File: src/rtl/euro_sync_detect.sv
// Euro (0x80) frame-sync detector: measures low runs on the serial line, aligns a
// flywheel frame counter to valid detections and tracks lock to the remote frame.
module euro_sync_detect #(
  parameter int unsigned LOW_MIN     = 44,
  parameter int unsigned LOW_MAX     = 52,
  parameter int unsigned FRAME_TICKS = 960,
  parameter int unsigned SYNC_OFFSET = 48,
  parameter int unsigned WINDOW      = 12,
  parameter int unsigned LOCK_COUNT  = 3,
  parameter int unsigned MISS_LIMIT  = 4
) (
  input  logic clk,
  input  logic rst_n,
  input  logic uart_clk,
  input  logic rx,
  output logic sync_pulse,
  output logic enable_60hz,
  output logic locked
);

  localparam int unsigned RW = 6;
  localparam int unsigned FW = $clog2(FRAME_TICKS);
  localparam int unsigned GW = $clog2(LOCK_COUNT + 1);
  localparam int unsigned MW = $clog2(MISS_LIMIT + 1);

  localparam logic [RW-1:0] RUN_MIN    = RW'(LOW_MIN);
  localparam logic [RW-1:0] RUN_MAX    = RW'(LOW_MAX);
  localparam logic [FW-1:0] FRAME_LAST = FW'(FRAME_TICKS - 1);
  localparam logic [FW-1:0] FRAME_LOAD = FW'(SYNC_OFFSET);
  localparam logic [FW-1:0] WIN_LO     = FW'(SYNC_OFFSET - WINDOW);
  localparam logic [FW-1:0] WIN_HI     = FW'(SYNC_OFFSET + WINDOW);
  localparam logic [FW-1:0] MISS_AT    = FW'(SYNC_OFFSET + WINDOW + 1);
  localparam logic [GW-1:0] GOOD_MAX   = GW'(LOCK_COUNT);
  localparam logic [MW-1:0] MISS_MAX   = MW'(MISS_LIMIT);

  localparam logic ST_SEARCH = 1'b0;
  localparam logic ST_TRACK  = 1'b1;

  logic          rx_meta_q, rx_meta_d;
  logic          rx_s_q, rx_s_d;
  logic [RW-1:0] run_q, run_d;
  logic [FW-1:0] frame_q, frame_d;
  logic          hit_q, hit_d;
  logic [GW-1:0] good_q, good_d;
  logic [MW-1:0] miss_q, miss_d;
  logic          state_q, state_d;
  logic          sync_pulse_q, sync_pulse_d;
  logic          enable_60hz_q, enable_60hz_d;

  logic det_c, wrap_c, in_win_c, miss_eval_c;

  // Tick qualifiers: a detection overrides a coincident wrap and any miss evaluation.
  always_comb begin
    det_c       = uart_clk && rx_s_q && (run_q != '0) &&
                  (run_q >= RUN_MIN) && (run_q <= RUN_MAX);
    wrap_c      = uart_clk && !det_c && (frame_q == FRAME_LAST);
    in_win_c    = det_c && (frame_q >= WIN_LO) && (frame_q <= WIN_HI);
    miss_eval_c = uart_clk && !det_c && !hit_q && (frame_q == MISS_AT);
  end

  always_comb begin
    rx_meta_d     = rx;
    rx_s_d        = rx_meta_q;
    run_d         = run_q;
    frame_d       = frame_q;
    hit_d         = hit_q;
    good_d        = good_q;
    miss_d        = miss_q;
    state_d       = state_q;
    sync_pulse_d  = det_c;
    enable_60hz_d = wrap_c;

    if (uart_clk) begin
      if (!rx_s_q) begin
        run_d = (run_q == '1) ? run_q : run_q + RW'(1);
      end else begin
        run_d = '0;
      end

      if (det_c) begin
        frame_d = FRAME_LOAD;
      end else if (frame_q == FRAME_LAST) begin
        frame_d = '0;
      end else begin
        frame_d = frame_q + FW'(1);
      end
    end

    if (wrap_c) begin
      hit_d = 1'b0;
    end
    if (in_win_c) begin
      hit_d = 1'b1;
    end

    // Lock tracking: in-window hits build confidence, anything else erodes it.
    if (in_win_c) begin
      good_d = (good_q == GOOD_MAX) ? good_q : good_q + GW'(1);
      miss_d = '0;
      if (good_d == GOOD_MAX) begin
        state_d = ST_TRACK;
      end
    end else if (det_c) begin
      good_d  = '0;
      state_d = ST_SEARCH;
    end else if (miss_eval_c) begin
      miss_d = (miss_q == MISS_MAX) ? miss_q : miss_q + MW'(1);
      if (miss_d == MISS_MAX) begin
        state_d = ST_SEARCH;
        good_d  = '0;
        miss_d  = '0;
      end
    end
  end

  always_ff @(posedge clk or negedge rst_n) begin
    if (!rst_n) begin
      rx_meta_q     <= 1'b1;
      rx_s_q        <= 1'b1;
      run_q         <= '0;
      frame_q       <= '0;
      hit_q         <= 1'b0;
      good_q        <= '0;
      miss_q        <= '0;
      state_q       <= ST_SEARCH;
      sync_pulse_q  <= 1'b0;
      enable_60hz_q <= 1'b0;
    end else begin
      rx_meta_q     <= rx_meta_d;
      rx_s_q        <= rx_s_d;
      run_q         <= run_d;
      frame_q       <= frame_d;
      hit_q         <= hit_d;
      good_q        <= good_d;
      miss_q        <= miss_d;
      state_q       <= state_d;
      sync_pulse_q  <= sync_pulse_d;
      enable_60hz_q <= enable_60hz_d;
    end
  end

  assign sync_pulse  = sync_pulse_q;
  assign enable_60hz = enable_60hz_q;
  assign locked      = (state_q == ST_TRACK);

endmodule

File: config.mk
export PLATFORM = ihp-sg13g2
export DESIGN_NAME = euro_sync_detect
export DESIGN_NICKNAME = d
export VERILOG_FILES = /design/src/rtl/euro_sync_detect.sv
export SDC_FILE = /design/constraint.sdc
export NUM_CORES = 1
export LEC_CHECK = 0
export BUFFER_PORTS_ARGS = -buffer_cell sg13g2_buf_2
export CAP_MARGIN = 30
export CORE_MARGIN = 24
export CORE_UTILIZATION = 50
export CTS_BUF_LIST = sg13g2_buf_16
export DETAILED_ROUTE_END_ITERATION = 6
export PLACE_DENSITY = 0.69
export SLEW_MARGIN = 20
export SYNTH_ARGS = -nofsm -noshare
export SYNTH_HDL_FRONTEND = slang
export SYNTH_SLANG_ARGS = --single-unit
File: constraint.sdc
create_clock -name clk -period 1.3 [get_ports clk]
set_input_delay 0.325 -clock clk [delete_from_list [all_inputs] [get_ports clk]]
set_output_delay 0.325 -clock clk [all_outputs]
set_load 0.02 [all_outputs]
==> results of run 1 <==
[cells in the mapped netlist (2+ instances only)]
master and n:
nor4_2 3, or4_1 3, xor2_1 5, nand3_1 7
nor2_1 17, inv_1 6, or2_1 2, o21ai_1 11
nand2b_1 4, and3_1 2, nor2b_1 5, a22oi_1 2
and2_1 7, nor3_1 3, mux2_1 2, nand4_1 2
dfrbpq_1 27, a21oi_1 8, nor4_1 2, xnor2_1 3
nand2_1 15
[path summary, 6_finish.rpt]
kind	start	endpoint	slack [ps]	cells after the start
min in group asynchronous	rst_n	locked$_DFFE_PN0P_	400	1
min	rx_meta_q$_DFF_PN1_	rx_s_q$_DFF_PN1_	190	0
max in group asynchronous	rst_n	rx_meta_q$_DFF_PN1_	600	2
max	frame_q[2]$_DFFE_PN0P_	miss_q[1]$_DFFE_PN0P_	140	6
min reg2reg	rx_meta_q$_DFF_PN1_	rx_s_q$_DFF_PN1_	190	0
max reg2reg	frame_q[2]$_DFFE_PN0P_	miss_q[1]$_DFFE_PN0P_	140	6
[flip-flops by register name (all words and copies together), names as in the netlist]
| register | flops |
|---|---|
| locked | 1 |
| miss_q | 3 |
| rx_meta_q | 1 |
| sync_pulse | 1 |
| run_q | 6 |
| good_q | 2 |
| frame_q | 10 |
| enable_60hz | 1 |
| rx_s_q | 1 |
| hit_q | 1 |
[final cells by class]
type,count,area [um2]
Clock buffer,5,227
Clock inverter,1,5.44
Fill cell,231,1680
Inverter,7,39.9
Multi-Input combinational cell,108,1080
Sequential cell,27,1320
Timing Repair Buffer,19,149
[layout by cell type, fill, tap and decap left out, drive strengths merged]
cell    synthesis  layout
dfrbpq         27      27
buf             2      24
nor2           17      17
nand2          15      15
o21ai          11      11
a21oi           8       8
inv             7       8
nand3           7       7
and2            7       7
nor2b           6       6
xor2            5       5
nor4            5       5
nand2b          4       4
or4             3       3
nor3            3       3
xnor2           3       3
a22oi           2       2
or2             2       2
nand4           2       2
mux2            2       2
and3            2       2
nand3b          1       1
and4            1       1
or3             1       1
a221oi          1       1
[layer usage]
layer | GRT usage (%) | wire (um) | vias to the layer above
Metal5 | 0 | 0 | -
Metal4 | 0 | 49 | 0
Metal1 | - | - | 559
Metal3 | 6.76 | 1710 | 14
Metal2 | 10.7 | 2040 | 483
[per-stage QoR]
| stage | setup slack, ps | cells | area, um2 | hold slack (ps) |
|---|---|---|---|---|
| after floorplan | 234 | 144 | 2470 | 184 |
| after global placement | 36.1 | 161 | 2590 | 186 |
| after detailed placement | 13.7 | 161 | 2590 | 190 |
| after CTS | 155 | 167 | 2820 | 196 |
| after global routing | 38.0 | 167 | 2820 | 199 |
| final | 143 | 167 | 2820 | 194 |
[kinds of logic (layout without fill, tap and decap cells)]
kind of cell              after synthesis  in the layout
AOI/OAI and AO/OA                      22             22
xor gates and xnor gates                8              8
buffers and inverters                   9             32
DFF                                    27             27
muxes                                   2              2
and+or+nand+nor                        76             76
[worst reg2reg max path, stage delays in order, from the launching register on]
cell and delay [ps]:
dfrbpq_1 220, nand3_1 140, buf_1 150, o21ai_1 180, nor4_2 90, buf_1 110
nor4_2 130
[power by group]
group	internal, mW	switching (mW)
Combinational	0.116	0.129
Sequential	1.28	0.0998
Clock	0.562	0.232
==> flow_metrics.env, run 1 <==
export IMPL_outcome="finished, final reports clean"
export IMPL_die_x_um=118
export IMPL_setup_tns_ps=0
export IMPL_synth_compound_area_share_pct=8.43
export IMPL_crit_buf_inv=2
export IMPL_crit_chain="nand3_1, buf_1, o21ai_1, nor4_2, buf_1, nor4_2"
export IMPL_arrival_ps=1160
export IMPL_num_nets_final=172
export IMPL_drtIter0Drc=45
export IMPL_drv_fanout=0
export IMPL_initial_utilization_pct=54.9
export IMPL_worst_pin_slew_ps=251
export IMPL_fp_row_count=17
export IMPL_taps=0
export IMPL_vias=1056
export IMPL_dieHeight_um=118
export IMPL_dr_pass1_iters=4
export IMPL_max_stage_delay_ps=220
export IMPL_cp_max_fo=5
export IMPL_cp_end_kind="register"
export IMPL_clockBufferDepth=2
export IMPL_antenna_cells=0
export IMPL_synthCells=144
export IMPL_drc_errors=0
export IMPL_p_per_area_nw_per_um2=859
export IMPL_synth_distinct_cells=29
export IMPL_cp_required_ps=1300
export IMPL_synth_simple_area_share_pct=29.1
export IMPL_synth_ff_type="dfrbpq_1"
export IMPL_wire_per_inst_um=22.8
export IMPL_grt_pass1_vias=1139
export IMPL_yosys_warnings=1
export IMPL_syn_avg_cell_area_um2=17.2
export IMPL_clkLatencyLatePin_ps=130
export IMPL_synth_comb_area_leader="simple AND/OR/NAND/NOR gates"
export IMPL_syn_area_um2=2470
export IMPL_dp_hpwl_mm=2.90
export IMPL_min_period_ps=1160
export IMPL_cts_sinks=27
export IMPL_yosysSeqAreaShare_pct=53.5
export IMPL_synth_top_area_share_pct=53.5
export IMPL_post_cts_resized=0
export IMPL_htreeDepth=2
export IMPL_post_cts_setup_buffers=0
export IMPL_fin_worst_skew_ps=1.38
export IMPL_cts_root_buf="buf_16"
export IMPL_drive_gt1_share_pct=10.2
export IMPL_synthMuxAreaShare_pct=1.47
export IMPL_synth_xor_area_share_pct=4.70
export IMPL_ir_drop_v=0.00511
export IMPL_totalWireLength_mm=3.81
export IMPL_numPortBuffers=6
export IMPL_grt_setup_unrepaired="false"
export IMPL_hold_class="register to register"
export IMPL_max_slew_margin_rel_pct=90.0
export IMPL_critPathLaunchType="register"
export IMPL_drv_slew=0
export IMPL_grt_ovfl_total=0
export IMPL_clk_pin_slew_ps=20
export IMPL_cpLargestDelayFamily="simple AND/OR/NAND/NOR gates"
export IMPL_synth_top_area_cell="dfrbpq_1"
export IMPL_synth_nets=148
export IMPL_layout_worst_path_cycle_share_pct=89.0
export IMPL_cts_buffers=5
export IMPL_finalSetupViolCount=0
export IMPL_yosys_top_cells_area="dfrbpq_1, nor2_1, nand2_1"
export IMPL_critPathKind="register to register"
export IMPL_gp_congestion=0.472
export IMPL_ctsHoldBuffers=0
export IMPL_antenna_found_initial=0
export IMPL_finalHoldViolCount=0
export IMPL_power_mw=2.42
export IMPL_cap_violations=0
export IMPL_power_leakage_nw=121
export IMPL_grt_max_degree=9
export IMPL_max_freq_mhz=864
export IMPL_area_growth_pct=14.2
export IMPL_vias_per_cell=6.32
export IMPL_grt_first_pass_wirelength_mm=6.65
export IMPL_io_pins=7
export IMPL_slowest_stage="dfrbpq_1"
export IMPL_grtUsageTotal_pct=4.26
export IMPL_ant_nets=0
export IMPL_die_area_um2=14000
export IMPL_synth_seq_cells=27
export IMPL_final_core_util_pct=62.7
export IMPL_fp_coreArea_um2=4500
export IMPL_cts_tree="done"
Note: power is estimated with default switching activity, not from simulation.
==> inputs of run 2 (changes only) <==
- RECOVER_POWER: unset -> 100
==> flow_metrics.env, run 2 (synthesized netlist as in run 1, its figures left out) <==
export IMPL_vias=1048
export IMPL_antenna_cells=0
export IMPL_die_x_um=118
export IMPL_critPathKind="register to register"
export IMPL_critPathLaunchType="register"
export IMPL_dieHeight_um=118
export IMPL_gp_congestion=0.472
export IMPL_grt_setup_unrepaired="false"
export IMPL_fp_row_count=17
export IMPL_p_seq_share_pct=57.1
export IMPL_outcome="finished, final reports clean"
export IMPL_dr_pass1_iters=4
export IMPL_p_int_mw=1.96
export IMPL_clk_pin_slew_ps=20
export IMPL_reg_top3="frame_q (10), run_q (6), miss_q (3)"
export IMPL_grt_first_pass_wirelength_mm=6.65
export IMPL_finalSetupViolCount=0
export IMPL_cpLargestDelayFamily="simple AND/OR/NAND/NOR gates"
export IMPL_ant_nets=0
export IMPL_crit_buf_inv=2
export IMPL_max_slew_margin_rel_pct=90.0
export IMPL_antenna_found_initial=0
export IMPL_cts_tree="done"
export IMPL_cts_buffers=5
export IMPL_largest_reg_flops=10
export IMPL_grt_pass1_vias=1139
export IMPL_cts_root_buf="buf_16"
export IMPL_wl_metal4_um=54
export IMPL_slowest_stage="dfrbpq_1"
export IMPL_drv_fanout=0
export IMPL_hold_class="register to register"
export IMPL_taps=0
export IMPL_cap_violations=0
export IMPL_dp_slack_ps=13.7
export IMPL_final_common_cell="dfrbpq_1"
export IMPL_grtUsageTotal_pct=4.26
export IMPL_placed_area_um2=2590
export IMPL_pwr_share_comb_pct=10.1
export IMPL_post_cts_resized=0
export IMPL_layout_worst_path_cycle_share_pct=89.9
export IMPL_grt_max_degree=9
export IMPL_die_area_um2=14000
export IMPL_largest_register="frame_q"
export IMPL_setup_tns_ps=0
export IMPL_cp_end_kind="register"
export IMPL_layout_common_cells="dfrbpq_1, nor2_1, buf_1"
export IMPL_drive_gt1_share_pct=7.19
export IMPL_top_layer_used="Metal4"
export IMPL_final_core_util_pct=62.3
export IMPL_cp_common_cell="buf_1"
export IMPL_cp_max_fo=5
export IMPL_vias_per_cell=6.28
export IMPL_grt_ovfl_total=0
export IMPL_clockBufferDepth=2
export IMPL_power_frac_clock_pct=32.8
export IMPL_power_mw=2.42
export IMPL_num_nets_final=172
export IMPL_htreeDepth=2
export IMPL_worst_pin_slew_ps=250
export IMPL_drc_errors=0
export IMPL_fin_area_um2=2810
export IMPL_ctsHoldBuffers=0
export IMPL_power_leakage_nw=121
export IMPL_area_growth_pct=13.4
export IMPL_dr_wl_metal3_mm=1.69
export IMPL_max_freq_mhz=856
export IMPL_fp_coreArea_um2=4500
export IMPL_ir_drop_v=0.00511
export IMPL_finalHoldViolCount=0
export IMPL_numPortBuffers=6
export IMPL_min_period_ps=1170
export IMPL_p_switching_uw=462
export IMPL_max_stage_delay_ps=220
export IMPL_p_per_area_nw_per_um2=864
export IMPL_cp_required_ps=1290
export IMPL_cts_sinks=27
export IMPL_crit_chain="nand3_1, buf_1, o21ai_1, nor4_2, buf_1, nor4_1"
export IMPL_wire_per_inst_um=22.8
export IMPL_setup_slack_ps=131
export IMPL_totalWireLength_mm=3.81
export IMPL_switching_share_pct=19.1
export IMPL_fin_worst_skew_ps=1.38
export IMPL_wl_metal2_mm=2.07
export IMPL_arrival_ps=1160
export IMPL_drv_slew=0
export IMPL_post_cts_setup_buffers=0
export IMPL_dp_hpwl_mm=2.90
export IMPL_clkLatencyLatePin_ps=130
export IMPL_initial_utilization_pct=54.9
export IMPL_io_pins=7
export IMPL_drtIter0Drc=48
==> run 2: worst register-to-register path, delay by kind of cell (launching register included) <==
kind | cells | stage delay (ps)
simple gates | 3 | 370
buf+inv | 2 | 250
flops | 1 | 220
compound gates | 1 | 180
==> run 2: layout make-up <==
cell class | instances | area, um2
inverters | 7 | 39.9
clock inverters | 1 | 5.44
clock buffers | 5 | 227
repair buffers | 19 | 142
flip-flops and latches | 27 | 1320
fillers | 235 | 1700
multi-input cells | 108 | 1070
==> run 2: path summary, 6_finish.rpt <==
path / from / slack, ps / end / cells past startpoint
min in group asynchronous: rst_n / 450 / locked$_DFFE_PN0P_ / 1
worst min-delay path: rx_meta_q$_DFF_PN1_ / 190 / rx_s_q$_DFF_PN1_ / 0
worst min register to register: rx_meta_q$_DFF_PN1_ / 190 / rx_s_q$_DFF_PN1_ / 0
worst max-delay path: frame_q[2]$_DFFE_PN0P_ / 130 / miss_q[1]$_DFFE_PN0P_ / 6
worst max register to register: frame_q[2]$_DFFE_PN0P_ / 130 / miss_q[1]$_DFFE_PN0P_ / 6
max in group asynchronous: rst_n / 550 / rx_meta_q$_DFF_PN1_ / 2
==> run 2: layer usage <==
layer / vias to the layer above / track usage, %
Metal5: - / 0
Metal4: 0 / 0
Metal3: 16 / 6.76
Metal2: 472 / 10.7
Metal1: 560 / -
==> run 2: stage by stage <==
step           std cells  hold slack [ps]
5_1_grt              167              199
2_1_floorplan        144              184
6_report             167              194
4_1_cts              167              196
3_3_place_gp         161              186
3_5_place_dp         161              190
==> run 2: power groups by stage <==
stage / Sequential (mW) / Combinational, mW / Clock, mW
after floorplan: 1.37 / 0.177 / 0
after global placement: 1.39 / 0.231 / 0
after detailed placement: 1.39 / 0.242 / 0
after CTS: 1.38 / 0.245 / 0.806
after global routing: 1.40 / 0.279 / 0.842
final: 1.38 / 0.246 / 0.795
==> inputs of run 3 (changes only) <==
- CORE_UTILIZATION: 50 -> 40
- PLACE_DENSITY: 0.69 -> 0.58
==> flow_metrics.env, run 3 (synthesized netlist as in run 1, its figures left out) <==
export IMPL_dieHeight_um=127
export IMPL_crit_chain="buf_1, nor2b_1, nand2_1, or2_1, and3_1, nor4_2"
export IMPL_critPathLaunchType="input pin"
export IMPL_largest_reg_flops=10
export IMPL_pwr_share_comb_pct=9.7
export IMPL_taps=0
export IMPL_drive_gt1_share_pct=6.51
export IMPL_grtUsageTotal_pct=3.38
export IMPL_clkLatencyLatePin_ps=130
export IMPL_cts_sinks=27
export IMPL_max_stage_delay_ps=210
export IMPL_htreeDepth=2
export IMPL_initial_utilization_pct=41.8
export IMPL_grt_max_degree=9
export IMPL_ir_drop_v=0.00458
export IMPL_hold_class="register to register"
export IMPL_rrSetupSlack_ps=160
export IMPL_gp_congestion=0.463
export IMPL_power_frac_clock_pct=32.6
export IMPL_max_slew_margin_rel_pct=90.2
export IMPL_drc_errors=0
export IMPL_ant_nets=0
export IMPL_min_delay_start="rx_meta_q$_DFF_PN1_"
export IMPL_vias_per_cell=6.18
export IMPL_drv_slew=0
export IMPL_drv_fanout=0
export IMPL_clk_pin_slew_ps=20
export IMPL_grt_setup_unrepaired="false"
export IMPL_post_cts_resized=0
export IMPL_die_area_um2=16000
export IMPL_cap_violations=0
export IMPL_cp_required_ps=1300
export IMPL_dp_hpwl_mm=2.72
export IMPL_num_nets_final=174
export IMPL_layout_worst_path_cycle_share_pct=88.4
export IMPL_rr_worst_depth=6
export IMPL_power_leakage_nw=207
export IMPL_fin_worst_skew_ps=1.22
export IMPL_r2r_start="run_q[0]$_DFFE_PN0P_"
export IMPL_wire_per_inst_um=20.6
export IMPL_cp_end_kind="register"
export IMPL_setup_tns_ps=0
export IMPL_post_cts_setup_buffers=0
export IMPL_outcome="finished, final reports clean"
export IMPL_clockBufferDepth=2
export IMPL_antenna_found_initial=0
export IMPL_fp_row_count=20
export IMPL_largest_register="frame_q"
export IMPL_switching_share_pct=18.2
export IMPL_antenna_cells=0
export IMPL_cp_max_fo=8
export IMPL_setup_slack_ps=151
export IMPL_cts_root_buf="buf_16"
export IMPL_p_int_mw=1.96
export IMPL_worst_pin_slew_ps=246
export IMPL_dp_slack_ps=51.3
export IMPL_finalSetupViolCount=0
export IMPL_ctsHoldBuffers=0
export IMPL_reg_top3="frame_q (10), run_q (6), miss_q (3)"
export IMPL_hold_depth=0
export IMPL_max_freq_mhz=871
export IMPL_die_x_um=127
export IMPL_fp_coreArea_um2=5910
export IMPL_dr_pass1_iters=4
export IMPL_finalHoldViolCount=0
export IMPL_numPortBuffers=6
export IMPL_cts_buffers=5
export IMPL_grt_first_pass_wirelength_mm=5.98
export IMPL_area_growth_pct=14.2
export IMPL_grt_ovfl_total=0
export IMPL_totalWireLength_mm=3.47
export IMPL_cts_tree="done"
export IMPL_p_per_area_nw_per_um2=848
export IMPL_arrival_ps=1150
export IMPL_min_to="rx_s_q$_DFF_PN1_"
export IMPL_final_common_cell="dfrbpq_1"
export IMPL_slowest_stage="or2_1"
export IMPL_critPathKind="input pin to register"
export IMPL_holdWs_ps=190
export IMPL_vias=1045
export IMPL_grt_pass1_vias=1064
export IMPL_layout_common_cells="dfrbpq_1, buf_1, nor2_1"
export IMPL_io_pins=7
export IMPL_p_seq_share_pct=57.7
export IMPL_min_period_ps=1150
export IMPL_p_switching_uw=435
export IMPL_r2r_end="locked$_DFFE_PN0P_"
export IMPL_drtIter0Drc=49
==> run 3: cell types whose count changed in the layout (fill, tap and decap cells not counted), sizes merged <==
cell,before,now
buf,24,26
==> run 3: worst max path at each step <==
stage | end | slack, ps | cells after the start | start
detailed placement | miss_q[1]$_DFFE_PN0P_ | 50 | 6 | uart_clk
finish | miss_q[1]$_DFFE_PN0P_ | 150 | 6 | uart_clk
CTS | locked$_DFFE_PN0P_ | 150 | 6 | run_q[0]$_DFFE_PN0P_
global placement | miss_q[0]$_DFFE_PN0P_ | 80 | 7 | uart_clk
floorplan | frame_q[9]$_DFFE_PN0P_ | 230 | 5 | uart_clk
global route | locked$_DFFE_PN0P_ | 40 | 6 | run_q[0]$_DFFE_PN0P_
==> run 3: final cells by class <==
class,instances,area [um2]
Timing Repair Buffer,21,154
Inverter,7,39.9
Clock inverter,1,5.44
Clock buffer,5,227
Fill cell,347,3090
Multi-Input combinational cell,108,1080
Sequential cell,27,1320
==> run 3: metrics by stage <==
step	cells	util, %	cell area [um2]	total power [mW]
after CTS	169	48.0	2840	2.42
final	169	47.8	2830	2.40
after global placement	163	44.0	2610	1.62
after floorplan	144	-	2470	1.54
after global routing	169	47.8	2830	2.50
after detailed placement	163	44.0	2610	1.63
==> run 3: power groups by stage <==
| stage | sequential, mW | clock (mW) | combinational [mW] |
|---|---|---|---|
| after global placement | 1.39 | 0 | 0.234 |
| after global routing | 1.40 | 0.829 | 0.272 |
| final | 1.38 | 0.782 | 0.231 |
| after CTS | 1.38 | 0.796 | 0.238 |
| after detailed placement | 1.39 | 0 | 0.237 |
| after floorplan | 1.37 | 0 | 0.177 |
==> run 3: worst max-delay path, delay by kind of cell <==
family	cells	cell delay, ps
buffers and inverters	1	100
AND/OR/NAND/NOR	5	710
==> run 3: metal layers <==
| metal | track usage, % | vias up | wire length [um] |
|---|---|---|---|
| Metal1 | - | 572 | - |
| Metal2 | 7.84 | 447 | 1670 |
| Metal3 | 5.89 | 26 | 1640 |
| Metal4 | 0 | 0 | 159 |
| Metal5 | 0 | - | 0 |
